==> src/rtl/rr_packet_arbiter.sv <==
// Packet-locking round-robin arbiter for one router output port with four requesters
// (port 0 = local injection, ports 1-3 = neighbours) and a watchdog that frees a stalled grant.
module rr_packet_arbiter #(
  parameter int TIMEOUT = 64
) (
  input  logic       clk,
  input  logic       reset,
  input  logic [3:0] port_req,
  input  logic [3:0] port_tail,
  input  logic       out_ready,
  output logic [3:0] grant,
  output logic [1:0] mux_select,
  output logic       out_valid,
  output logic [3:0] port_block,
  output logic       timeout_err,
  output logic       dbg_busy,
  output logic [1:0] dbg_ptr,
  output logic [7:0] dbg_wd
);

  // Handshake: a flit moves on a cycle where out_valid and out_ready are both high;
  // a requester holds port_req (and port_tail) stable until that happens.

  typedef enum logic {IDLE = 1'b0, BUSY = 1'b1} state_t;

  localparam logic [7:0] WD_LAST = 8'(TIMEOUT - 1);

  state_t     state_q, state_d;
  logic [1:0] g_q, g_d;
  logic [1:0] ptr_q, ptr_d;
  logic [7:0] wd_q, wd_d;
  logic [3:0] grant_q, grant_d;
  logic       terr_q, terr_d;

  logic       xfer;
  logic [2:0] idle_win;
  logic [2:0] tail_win;

  function automatic logic [3:0] onehot(input logic [1:0] idx);
    return 4'b0001 << idx;
  endfunction

  // Returns {found, index}; offsets are walked high to low so the lowest offset from start wins.
  function automatic logic [2:0] arb(input logic [3:0] req, input logic [1:0] start);
    logic [2:0] r;
    logic [1:0] idx;
    r = 3'b000;
    for (int k = 3; k >= 0; k--) begin
      idx = start + 2'(k);
      if (req[idx]) r = {1'b1, idx};
    end
    return r;
  endfunction

  assign xfer     = (state_q == BUSY) && port_req[g_q] && out_ready;
  assign idle_win = arb(port_req, ptr_q);
  // The finishing port is masked so a competitor can take over with no bubble.
  assign tail_win = arb(port_req & ~onehot(g_q), g_q + 2'd1);

  always_comb begin
    state_d = state_q;
    g_d     = g_q;
    ptr_d   = ptr_q;
    wd_d    = wd_q;
    grant_d = grant_q;
    terr_d  = 1'b0;
    case (state_q)
      IDLE: begin
        if (idle_win[2]) begin
          state_d = BUSY;
          g_d     = idle_win[1:0];
          grant_d = onehot(idle_win[1:0]);
          wd_d    = 8'd0;
        end else begin
          grant_d = 4'b0000;
        end
      end
      BUSY: begin
        if (xfer) begin
          wd_d = 8'd0;
          if (port_tail[g_q]) begin
            ptr_d = g_q + 2'd1;
            if (tail_win[2]) begin
              g_d     = tail_win[1:0];
              grant_d = onehot(tail_win[1:0]);
            end else begin
              state_d = IDLE;
              grant_d = 4'b0000;
            end
          end
        end else if (wd_q == WD_LAST) begin
          state_d = IDLE;
          grant_d = 4'b0000;
          ptr_d   = g_q + 2'd1;
          wd_d    = 8'd0;
          terr_d  = 1'b1;
        end else begin
          wd_d = wd_q + 8'd1;
        end
      end
      default: begin
        state_d = IDLE;
        grant_d = 4'b0000;
      end
    endcase
  end

  always_ff @(posedge clk) begin
    if (reset) begin
      state_q <= IDLE;
      g_q     <= 2'd0;
      ptr_q   <= 2'd0;
      wd_q    <= 8'd0;
      grant_q <= 4'b0000;
      terr_q  <= 1'b0;
    end else begin
      state_q <= state_d;
      g_q     <= g_d;
      ptr_q   <= ptr_d;
      wd_q    <= wd_d;
      grant_q <= grant_d;
      terr_q  <= terr_d;
    end
  end

  assign grant       = grant_q;
  assign mux_select  = g_q;
  assign timeout_err = terr_q;
  assign out_valid   = (state_q == BUSY) && port_req[g_q];
  assign port_block  = port_req & ~(grant_q & {4{out_ready}});

  assign dbg_busy = (state_q == BUSY);
  assign dbg_ptr  = ptr_q;
  assign dbg_wd   = wd_q;

endmodule

==> config.mk <==
export PLATFORM = asap7
export DESIGN_NAME = rr_packet_arbiter
export DESIGN_NICKNAME = d
export VERILOG_FILES = /design/src/rtl/rr_packet_arbiter.sv
export SDC_FILE = /design/constraint.sdc
export NUM_CORES = 1
export LEC_CHECK = 0
export BUFFER_PORTS_ARGS = -buffer_cell BUFx2_ASAP7_75t_R
export CORE_MARGIN = 1
export CORE_UTILIZATION = 31
export CORNER = TC
export DETAILED_ROUTE_END_ITERATION = 8
export HOLD_SLACK_MARGIN = 5.0
export MAX_ROUTING_LAYER = M5
export PLACE_DENSITY_LB_ADDON = 0.05
export REMOVE_ABC_BUFFERS = 1
export SYNTH_ARGS = -nofsm -noshare
export SYNTH_HDL_FRONTEND = slang
export SYNTH_SLANG_ARGS = --single-unit
==> constraint.sdc <==
# times in ps, capacitances in fF
create_clock -name clk -period 365 [get_ports clk]
set_clock_uncertainty 20 [all_clocks]
set_input_delay 36.5 -clock clk [delete_from_list [all_inputs] [get_ports clk]]
set_output_delay 36.5 -clock clk [all_outputs]
set_load 10 [all_outputs]
## Word-level counts from Yosys, hierarchy flattened

Cells that the tools add are included.

- Register bits after elaboration: 18
- Latch bits: 0
- RAM bits: 0
- Bits in read-only memories: 0
- Memories kept: 0

- $add $sub $neg: 8
- Multipliers: 0
- Div/mod/pow operators: 0
- Order comparisons: 9
- Eq/ne operators: 8
- Shifts and indexed selects: 3
- Muxes and demuxes: 53
- Bitwise logic cells: 6
- Reduce and logical (&&, ||, !) cells: 7

Operators by type and width:

| cell | count |
|---|---|
| less-than comparator 2 x 3 -> 1 bit, second input constant | 9 |
| 2-to-1 mux 3 bit | 8 |
| 2-to-1 mux 8 bit | 3 |
| binary-select mux 1 bit (select 2 bit) | 10 |
| 2-to-1 mux 4 bit | 5 |
| 2-to-1 mux 1 bit | 16 |
| one-hot mux 8 bit (2 select lines) | 1 |
| 2-to-1 mux 2 bit | 7 |
| bitwise AND 4 bit | 3 |
| left shift 1 x 2 -> 4 bit, first input constant | 3 |
| adder 2 bit, second input constant | 4 |
| adder 8 x 1 -> 8 bit, second input constant | 1 |
| == test 8 x 6 -> 1 bit, second input constant | 1 |
| inequality test 2 x 1 -> 1 bit, second input constant | 4 |
| inverter 4 bit | 2 |
| one-hot mux 4 bit (2 select lines) | 1 |
| adder 2 x 1 -> 2 bit, second input constant | 3 |
| one-hot mux 2 bit (2 select lines) | 1 |
| AND reduction 4 bit | 1 |
| inequality test 3 x 1 -> 1 bit, second input constant | 1 |
| inequality test 3 x 2 -> 1 bit, second input constant | 1 |
| AND reduction 3 bit | 1 |
| OR reduction 3 bit | 1 |
| logical AND 1 bit | 2 |
| 5 further kinds | 5 |

## Longest topological paths before layout

Gate-level depths: netlist of the first run.

- Depth after elaboration: 14
- Gate-level depth with buffers: 7
- Mapped depth without buffers: 6

## Least setup slack after synthesis of the first run

Ideal clock, no wire load.

- Path kind: register to register
- From: register g_q[1], in the netlist mux_select[1]
- To: register grant_q[3], in the netlist grant[3]
- Setup time: 21.5 ps
- Data arrival time: 274.3 ps
- Path slack: 49.2 ps
- Stages on the path, launching flop included: 7
- Period minus slack after synthesis: 315.8 ps
- Cell sequence: DFFHQNx1 > INVx2 > AND3x2 > AOI221x1 > AO21x2 > OA211x2 > AOI211x1

- Longest elaborated chain between the ends: 14

Ends and longest elaborated chain:

| element | RTL line | RTL |
|---|---|---|
| start: declaration | 29 | `logic [1:0] g_q, g_d;` |
| start signal: assignment | 118 | `g_q <= g_d;` |
| parallel branches: the longest is 14 deep, another holds adder 2 x 1 -> 2 bit | - |  |
| end signal: assignment | 121 | `grant_q <= grant_d;` |
| end: declaration | 32 | `logic [3:0] grant_q, grant_d;` |

Parallel ways; which one is timed is not known. The select of a mux whose other input is x is not followed.
A chain may end at the register's enable or synchronous reset.

## Worst setup path after layout of the first run

- From: register g_q[0], in the netlist mux_select[0]
- To: output out_valid

- Longest elaborated chain between the ends: 3

Ends and longest elaborated chain:

| element | RTL line | RTL |
|---|---|---|
| binary-select mux 1 bit (select 2 bit) | 129 | `assign out_valid = (state_q == BUSY) && port_req[g_q];` |
| 2-to-1 mux 1 bit (not written as such) | 129 |  |
| logical AND 1 bit | 129 |  |
| end: declaration | 13 | `output logic out_valid,` |

Every way passes these cells. The select of a mux whose other input is x is not followed.

==> metrics.md, run 1 <==
| Metric | Value |
|---|---|
| Outcome | `completed` |
| Post-synth top area share | `0.256` |
| Synth top cells by count | `INVx1 (24), DFFHQNx1 (18), AO21x1 (12), NAND2x1 (11), OA211x2 (10)` |
| Setup TNS Final | `0 ps` |
| Ys Warns | `1` |
| DP Area | `23.8 um2` |
| Die Wd | `10.1 um` |
| Unrepaired setup endpoints after global routing | `false` |
| TritonCTS buffer count | `3` |
| Area Growth Syn to Fin | `18.7%` |
| DR pass1 iterations | `2` |
| Fmax | `3000 MHz` |
| Cell area power density | `7120 nW/um2` |
| Row cnt | `29` |
| Crit share post-route | `0.913` |
| # fillers | `339` |
| Worst path max stage delay | `81 ps` |
| Vias in the first global route | `1,630` |
| Fin area | `24.3 um2` |
| Crit path time final | `333 ps` |
| Sink Count | `18` |
| Setup crit end kind | `output pin` |
| Antenna fix cells | `0` |
| Max VDD drop | `1.50 mV` |
| Most common cell in the netlist | `INVx1` |
| Reg2reg start | `mux_select[1]$_SDFFE_PP0P_` |
| Leading area contributor after synthesis | `DFFHQNx1` |
| Worst Path Arrival | `277 ps` |
| Leak | `20.0 nW` |
| Remaining antenna violation count | `0` |
| Routed Wire Length | `475 um` |
| DRC Markers | `0` |
| Worst-path maximum fanout | `8` |
| Total GRT Usage | `0.0772` |
| Pin count of the biggest net entering global routing | `16` |
| Cell count after synthesis | `169` |
| Top_reg_cell synth | `DFFHQNx1` |
| Core Region | `63.4 um2` |
| Kind of start point of the critical path | `flop` |
| Sequential area share after synthesis | `0.256` |
| WL per Instance | `1.81 um` |
| First-pass GRT wire length | `771 um` |
| Worst hold slack | `5.85 ps` |
| Syn Area/Cell | `0.121 um2` |
| Library cells used by synthesis | `38` |
| Die Ht | `10.1 um` |
| Worst path cell trace | `AND2x2, AO21x2, OA21x2, OA21x2, BUFx2` |
| Final Util | `0.383` |
| TritonCTS clock tree | `built` |
| Nets | `216` |
| Worst slew margin | `0.795` |
| Clock transition at path regs | `37 ps` |
| Max cap viols | `0` |
| Slowest CP cell | `DFFHQNx1` |
| Root buf cell | `BUFx2` |
| Worst-Margin Slew | `65.4 ps` |
| Clock Latency Late Sink | `47 ps` |
| IO buf count | `33` |
| Starting Density | `0.323` |
| Die ar. | `103 um2` |
| Via count | `1,678` |
| Min-delay worst type | `input pin to flop` |
| Yosys reg bits | `18` |
| GRT Residual Overflow | `0` |
| Synthesized area | `20.5 um2` |
| Most Frequent Cell on Critical Path | `OA21x2` |
| Initial drt markers | `41` |
| Worst Setup Path Type | `flop to output pin` |
| CP startpoint | `mux_select[0]$_SDFFE_PP0P_` |
| GPL Wtd Cong | `0.560` |
| Top cells by area, synth | `DFFHQNx1 (26%), OA211x2 (5.7%), AO21x1 (5.1%), INVx1 (5.1%), NAND2x1 (4.7%)` |
| Post-CTS Resized | `0` |
| Final Hold Vio Count | `0` |
| CTS Buffer Depth | `2` |
| Ports | `34` |
| Hpwl dp | `376 um` |
| Hold_sp | `reset` |
| Ys async rst share | `0` |
| CTS H-tree depth | `1` |
| CP required | `309 ps` |
| Final setup violating endpoints | `0` |
| Final Slew Violations | `0` |
| Share of layout cells above drive strength 1 | `0.441` |
| Vias per std cell | `6.40` |
-- path summary, 6_finish.rpt --
path	depth (start not counted)	slack (ps)	end
setup / recovery	5	32	out_valid
hold / removal	4	6	grant[1]$_SDFFE_PP0P_
setup reg to reg	7	50	mux_select[0]$_SDFFE_PP0P_
hold reg to reg	1	41	grant[0]$_SDFFE_PP0P_
-- repair_timing --
action                                 CTS  global route
hold buffers                             2             0
endpoints found under the hold margin    5             0
setup buffers                            0             0
-- cell usage in the layout, fill, tap and decap left out, types with 6 or more instances in the layout --
cell type | netlist | routed
OA211x2 | 10 | 10
AND2x2 | 8 | 8
OAI21x1 | 7 | 7
NAND2x1 | 11 | 11
OR3x1 | 6 | 6
OA21x2 | 8 | 8
INVx1 | 24 | 24
BUFx2 | 0 | 38
AND3x1 | 6 | 6
AO21x1 | 12 | 12
DFFHQNx1 | 18 | 18
-- cell type report --
class	instances	area (um2)	area share
well taps	58	1.69	0.0696
flip-flops and latches	18	5.25	0.216
inverters	27	1.28	0.0528
repair buffers	38	2.81	0.116
clock buffers	4	0.335	0.0138
multi-input cells	117	12.9	0.532
-- critical path, delay by kind of cell, from the launching register on --
family	cells	cell delay, ps
flip-flops	1	81
AO/OA/AOI/OAI	3	77
buffers and inverters	1	35
AND/OR/NAND/NOR	1	34
-- cells by family after synthesis --
group	share of synthesized area
AO/OA/AOI/OAI	0.377
AND/OR/NAND/NOR	0.237
buffers and inverters	0.113
flip-flops	0.256
XOR/XNOR	0.0164
-- registers in the layout (all words and copies together), names as in the netlist --
register,flops
dbg_busy,1
dbg_ptr,2
dbg_wd,8
grant,4
mux_select,2
timeout_err,1
-- metal layers --
metal  routed length, um  part of all wire  track usage
M2                   200              0.42        0.133
M3                   231              0.49        0.122
M4                    27             0.057       0.0118
M5                    15             0.032       0.0190
M6                     0                 0            -
M7                     0                 0            -
-- report_power, final --
part           total, mW  internal (mW)  leakage (nW)  switching, mW
combinational     0.0724         0.0262          15.7         0.0462
sequential        0.0664         0.0623          4.00        0.00413
clock             0.0342         0.0135         0.341         0.0207
total              0.173          0.102          20.0         0.0710
-- stage by stage --
step | setup WS (ps) | power (mW) | std cells
floorplan | 15.4 | 0.126 | 162
global placement | 56.0 | 0.141 | 256
detailed placement | 52.9 | 0.141 | 256
CTS | 31.4 | 0.174 | 262
global route | 22.9 | 0.179 | 262
finish | 31.7 | 0.173 | 262
Note: power is estimated with default switching activity, not from simulation.
==> run 2, diff against run 1 <==
--- a/config.mk
+++ b/config.mk
@@ -10,8 +10,8 @@
 export CORE_UTILIZATION = 31
 export CORNER = TC
 export DETAILED_ROUTE_END_ITERATION = 8
+export GPL_TIMING_DRIVEN = 0
 export HOLD_SLACK_MARGIN = 5.0
-export MAX_ROUTING_LAYER = M5
 export PLACE_DENSITY_LB_ADDON = 0.05
 export REMOVE_ABC_BUFFERS = 1
 export SYNTH_ARGS = -nofsm -noshare
==> metrics.md, run 2 (synthesized netlist as in run 1, its figures left out) <==
| Metric | Value |
|---|---|
| GR Util M2 | `0.117 (-0.0165)` |
| Vias in the first global route | `1,616 (-0.86%)` |
| GPL Wtd Cong | `0.518 (-7.5%)` |
| Outcome | `completed` |
| Worst slew margin | `0.472 (-0.324)` |
| M3 usage | `0.114 (-0.00778)` |
| WL per Instance | `1.73 um (-4.6%)` |
| CTS H-tree depth | `1 (unchanged)` |
| Final Util | `0.379 (-0.00391)` |
| Slowest CP cell | `DFFHQNx1` |
| Worst-path maximum fanout | `16 (+8)` |
| Total GRT Usage | `0.0549 (-0.0223)` |
| Worst Path Arrival | `365 ps (+88 ps)` |
| Share of layout cells above drive strength 1 | `0.438 (-0.00337)` |
| GRT busiest layer | `M2` |
| Max reg flops | `8 (unchanged)` |
| Most common cell after layout, fill and taps aside | `BUFx2` |
| Sink Count | `18 (unchanged)` |
| Final Slew Violations | `0 (unchanged)` |
| Row cnt | `29 (unchanged)` |
| Fmax | `2850 MHz (-5.0%)` |
| GRT Residual Overflow | `0 (unchanged)` |
| Final setup violating endpoints | `0 (unchanged)` |
| R2R Setup Slk | `14 ps (-36 ps)` |
| Crit path time final | `351 ps (+17.5 ps)` |
| Area Growth Syn to Fin | `17.5%` |
| Die Ht | `10.1 um (unchanged)` |
| Root buf cell | `BUFx2` |
| Crit share post-route | `0.961 (+0.0481)` |
| Clock transition at path regs | `35 ps (-2 ps)` |
| Kind of start point of the critical path | `flop` |
| Worst-Margin Slew | `169 ps (+104 ps)` |
| DR pass1 iterations | `3 (+1)` |
| Min-delay worst type | `input pin to flop` |
| Core Region | `63.4 um2 (unchanged)` |
| Leak | `19.7 nW (-1.7%)` |
| CTS Buffer Depth | `2 (unchanged)` |
| Hpwl dp | `359 um (-4.5%)` |
| Routed Wire Length | `448 um (-5.7%)` |
| Starting Density | `0.323 (unchanged)` |
| Max cap viols | `0 (unchanged)` |
| Final Hold Vio Count | `0 (unchanged)` |
| Worst path cell trace | `INVx6, AND3x1, AOI22x1, AO21x1, AND3x1, AND3x1` |
| Nets | `213 (-1.4%)` |
| Most Frequent Cell on Critical Path | `AND3x1` |
| Die Wd | `10.1 um (unchanged)` |
| CP required | `379 ps (+71 ps)` |
| Unrepaired setup endpoints after global routing | `false` |
| Worst path max stage delay | `129 ps (+48 ps)` |
| Ports | `34 (unchanged)` |
| Setup crit end kind | `flop` |
| IO buf count | `33 (unchanged)` |
| Remaining antenna violation count | `0 (unchanged)` |
| Worst hold slack | `9.47 ps (+3.62 ps)` |
| TritonCTS buffer count | `3 (unchanged)` |
| TritonCTS clock tree | `built` |
| Antenna fix cells | `0 (unchanged)` |
| Worst Setup Path Type | `flop to flop` |
| Cell area power density | `7070 nW/um2 (-0.69%)` |
| # fillers | `340 (+0.29%)` |
| Most frequent cells in the layout | `BUFx2 (38), INVx1 (24), DFFHQNx1 (17)` |
| First-pass GRT wire length | `719 um (-6.7%)` |
| Initial drt markers | `45 (+9.8%)` |
| Pin count of the biggest net entering global routing | `17 (+1)` |
| Vias per std cell | `6.40 (about the same)` |
| GR Layer Usage M4 | `0.0199 (+0.00811)` |
| Clock Latency Late Sink | `46 ps (about the same)` |
| Max VDD drop | `1.23 mV (-18%)` |
| DRC Markers | `0 (unchanged)` |
| Setup TNS Final | `0 ps (unchanged)` |
| Die ar. | `103 um2 (unchanged)` |
| Via count | `1,658 (-1.2%)` |
[run 2: worst paths after layout]
| path | endpoint | depth (start not counted) | startpoint |
|---|---|---|---|
| min reg2reg | grant[0]$_SDFFE_PP0P_ | 1 | grant[0]$_SDFFE_PP0P_ |
| max | dbg_wd[6]$_SDFFE_PP0P_ | 6 | dbg_busy$_SDFF_PP0_ |
| min | timeout_err$_SDFF_PP0_ | 4 | reset |
| max reg2reg | dbg_wd[6]$_SDFFE_PP0P_ | 6 | dbg_busy$_SDFF_PP0_ |
[run 2: final cells by class]
cell class	count	area (um2)	share of cell area
Sequential cell	18	5.26	0.219
Tap cell	58	1.69	0.0703
Timing Repair Buffer	35	2.55	0.106
Multi-Input combinational cell	117	12.9	0.537
Clock buffer	4	0.335	0.0139
Inverter	27	1.28	0.0534
[run 2: repair_timing]
item,in CTS,in global routing
hold buffers,2,0
resized for setup,0,1
hold endpoints to repair,5,0
endpoints found under the setup margin,0,1
setup buffers,0,0
[run 2: worst max-delay path, delay by kind of cell, from the launching register on]
family                 cells  cell delay [ps]
DFF                        1              129
AOI/OAI and AO/OA          2               54
and+or+nand+nor            3              107
buffers and inverters      1               26
[run 2: power breakdown]
| group | switching (mW) | internal [mW] | leakage [nW] | total (mW) |
|---|---|---|---|---|
| combinational | 0.0423 | 0.0253 | 15.3 | 0.0676 |
| sequential | 0.00716 | 0.0624 | 4.05 | 0.0696 |
| clock | 0.0194 | 0.0135 | 0.341 | 0.0329 |
[run 2: routing by layer]
metal	wire length, um	part of all wire	vias up
M1	-	-	669
M2	173	0.39	899
M3	222	0.50	66
M4	33	0.074	24
M5	17	0.038	0
M6	0	0	0
M7	0	0	-
[run 2: through the flow]
step / instance area, um2 / setup WS (ps) / cells / total power [mW]
floorplan: 19.4 / 15.4 / 162 / 0.126
detailed placement: 23.5 / 15.1 / 253 / 0.140
global route: 24.0 / 1.59 / 259 / 0.176
global placement: 23.5 / 15.8 / 253 / 0.139
finish: 24.0 / 14.1 / 259 / 0.170
CTS: 24.0 / 7.42 / 259 / 0.171
==> run 3, diff against run 2 <==
--- a/config.mk
+++ b/config.mk
@@ -10,7 +10,6 @@
 export CORE_UTILIZATION = 31
 export CORNER = TC
 export DETAILED_ROUTE_END_ITERATION = 8
-export GPL_TIMING_DRIVEN = 0
 export HOLD_SLACK_MARGIN = 5.0
 export PLACE_DENSITY_LB_ADDON = 0.05
 export REMOVE_ABC_BUFFERS = 1
==> constraint.sdc (replaced) <==
# times in ps, capacitances in fF
create_clock -name clk -period 380 [get_ports clk]
set_clock_uncertainty 20 [all_clocks]
set_input_delay 38 -clock clk [delete_from_list [all_inputs] [get_ports clk]]
set_output_delay 38 -clock clk [all_outputs]
set_load 10 [all_outputs]
==> metrics.md, run 3 (synthesized netlist as in run 1, its figures left out) <==
| Metric | Value |
|---|---|
| Core Region | `63.4 um2 (unchanged)` |
| Cell area power density | `6820 nW/um2 (-3.6%)` |
| Bufs and invs on worst path | `1 (unchanged)` |
| Most Frequent Cell on Critical Path | `OA21x2` |
| Setup crit end kind | `output pin` |
| M2 WL | `182 um (+5.2%)` |
| Clock transition at path regs | `35 ps (about the same)` |
| CP startpoint | `mux_select[0]$_SDFFE_PP0P_` |
| Max cap viols | `0 (unchanged)` |
| Root buf cell | `BUFx2` |
| Total GRT Usage | `0.0589 (+0.00397)` |
| Worst Setup Slack post-DPL | `55.1 ps (+40.0 ps)` |
| CP required | `322 ps (-57 ps)` |
| Worst slew margin | `0.678 (+0.206)` |
| GRT Residual Overflow | `0 (unchanged)` |
| Via count | `1,684 (+1.6%)` |
| Unrepaired setup endpoints after global routing | `false` |
| Family with the most delay on the worst path | `flip-flops` |
| Area Growth Syn to Fin | `18.2%` |
| # fillers | `345 (+1.5%)` |
| Pin count of the biggest net entering global routing | `16 (-1)` |
| Slowest CP cell | `DFFHQNx1` |
| Worst-path maximum fanout | `13 (-3)` |
| R2R Setup Slk | `53 ps (+39 ps)` |
| Final WS setup | `23.6 ps (+9.46 ps)` |
| Outcome | `completed` |
| TritonCTS clock tree | `built` |
| CTS H-tree depth | `1 (unchanged)` |
| TritonCTS buffer count | `3 (unchanged)` |
| Share of layout cells above drive strength 1 | `0.438 (+0.000613)` |
| Final Hold Vio Count | `0 (unchanged)` |
| Kind of start point of the critical path | `flop` |
| First-pass GRT wire length | `766 um (+6.5%)` |
| Die Ht | `10.1 um (unchanged)` |
| Most frequent cells in the layout | `BUFx2 (38), INVx1 (24), DFFHQNx1 (18)` |
| Final setup violating endpoints | `0 (unchanged)` |
| Min-delay worst type | `input pin to flop` |
| Max reg flops | `8 (unchanged)` |
| Clock Latency Late Sink | `47 ps (about the same)` |
| Die ar. | `103 um2 (unchanged)` |
| Starting Density | `0.323 (unchanged)` |
| Hold_sp | `reset` |
| Setup TNS Final | `0 ps (unchanged)` |
| Ports | `34 (unchanged)` |
| WL per Instance | `1.78 um (+3.0%)` |
| IO buf count | `33 (unchanged)` |
| GPL Wtd Cong | `0.526 (+1.5%)` |
| Row cnt | `29 (unchanged)` |
| Worst path max stage delay | `96 ps (-33 ps)` |
| Crit share post-route | `0.938` |
| DRC Markers | `0 (unchanged)` |
| Final Slew Violations | `0 (unchanged)` |
| Routed length on M3 | `234 um (+5.4%)` |
| Crit path time final | `356 ps` |
| Routed Wire Length | `465 um (+3.8%)` |
| Sink Count | `18 (unchanged)` |
| Max VDD drop | `1.12 mV (-9.1%)` |
| CTS Buffer Depth | `2 (unchanged)` |
| Worst path cell trace | `AND2x2, AO21x2, OA21x2, OA21x2, BUFx2` |
| Reg2reg start | `mux_select[0]$_SDFFE_PP0P_` |
| Multi-input gate area | `12.9 um2 (unchanged)` |
| Worst Path Arrival | `298 ps (-67 ps)` |
| Worst hold slack | `8.76 ps (-0.713 ps)` |
| Nets | `215 (+0.94%)` |
| Worst-Margin Slew | `103 ps (-65.9 ps)` |
| Area occupied by registers | `5.25 um2 (-0.28%)` |
| Vias per std cell | `6.45 (+0.79%)` |
| Antenna fix cells | `0 (unchanged)` |
| Final Util | `0.382 (+0.00253)` |
| Initial drt markers | `27 (-40%)` |
| M4 wire len | `31 um (-6.1%)` |
| Hpwl dp | `365 um (+1.6%)` |
| Leak | `19.9 nW (+0.98%)` |
| Remaining antenna violation count | `0 (unchanged)` |
| Vias in the first global route | `1,662 (+2.8%)` |
| Post-CTS Resized | `0 (unchanged)` |
| Worst Setup Path Type | `flop to output pin` |
| Die Wd | `10.1 um (unchanged)` |
| DR pass1 iterations | `4 (+1)` |
| Most common cell after layout, fill and taps aside | `BUFx2` |
| Fmax | `2810 MHz` |
## run 3: final timing paths
| path | to | depth (start not counted) |
|---|---|---|
| worst max register to register | dbg_wd[3]$_SDFFE_PP0P_ | 6 |
| worst max-delay path | out_valid | 5 |
| worst min register to register | dbg_ptr[1]$_SDFFE_PP0P_ | 1 |
| worst min-delay path | timeout_err$_SDFF_PP0_ | 4 |
## run 3: routing by layer
layer | vias to the layer above | share of wire | track usage
M1 | 673 | - | -
M2 | 908 | 0.39 | 0.128
M3 | 78 | 0.50 | 0.124
M4 | 25 | 0.067 | 0.0138
M5 | 0 | 0.039 | 0.0186
M6 | 0 | 0 | 0
M7 | - | 0 | 0
## run 3: cell type report
type / instances / area share
Clock buffer: 4 / 0.0139
Inverter: 27 / 0.0530
Multi-Input combinational cell: 117 / 0.534
Sequential cell: 18 / 0.217
Tap cell: 58 / 0.0699
Timing Repair Buffer: 37 / 0.113
## run 3: what timing repair did
item / CTS / global route
setup buffers: 0 / 0
hold buffers: 2 / 0
endpoints found under the hold margin: 5 / 0
## run 3: power by group
part	total (mW)	leakage [nW]	internal [mW]	switching, mW
registers	0.0644	4.00	0.0598	0.00460
logic	0.0682	15.5	0.0248	0.0434
clock network	0.0324	0.341	0.0130	0.0195
total	0.165	19.9	0.0976	0.0675
## run 3: tightest hold or removal path, delay by kind of cell
kind / cells / cell delay [ps]
buf+inv: 3 / 40
simple gates: 1 / 17
## run 3: metrics by stage
| stage | instances | power, mW | cell area (um2) |
|---|---|---|---|
| after global routing | 261 | 0.171 | 24.2 |
| final | 261 | 0.165 | 24.2 |
| after floorplan | 162 | 0.121 | 19.4 |
| after detailed placement | 255 | 0.135 | 23.7 |
| after CTS | 261 | 0.166 | 24.2 |
| after global placement | 255 | 0.135 | 23.7 |
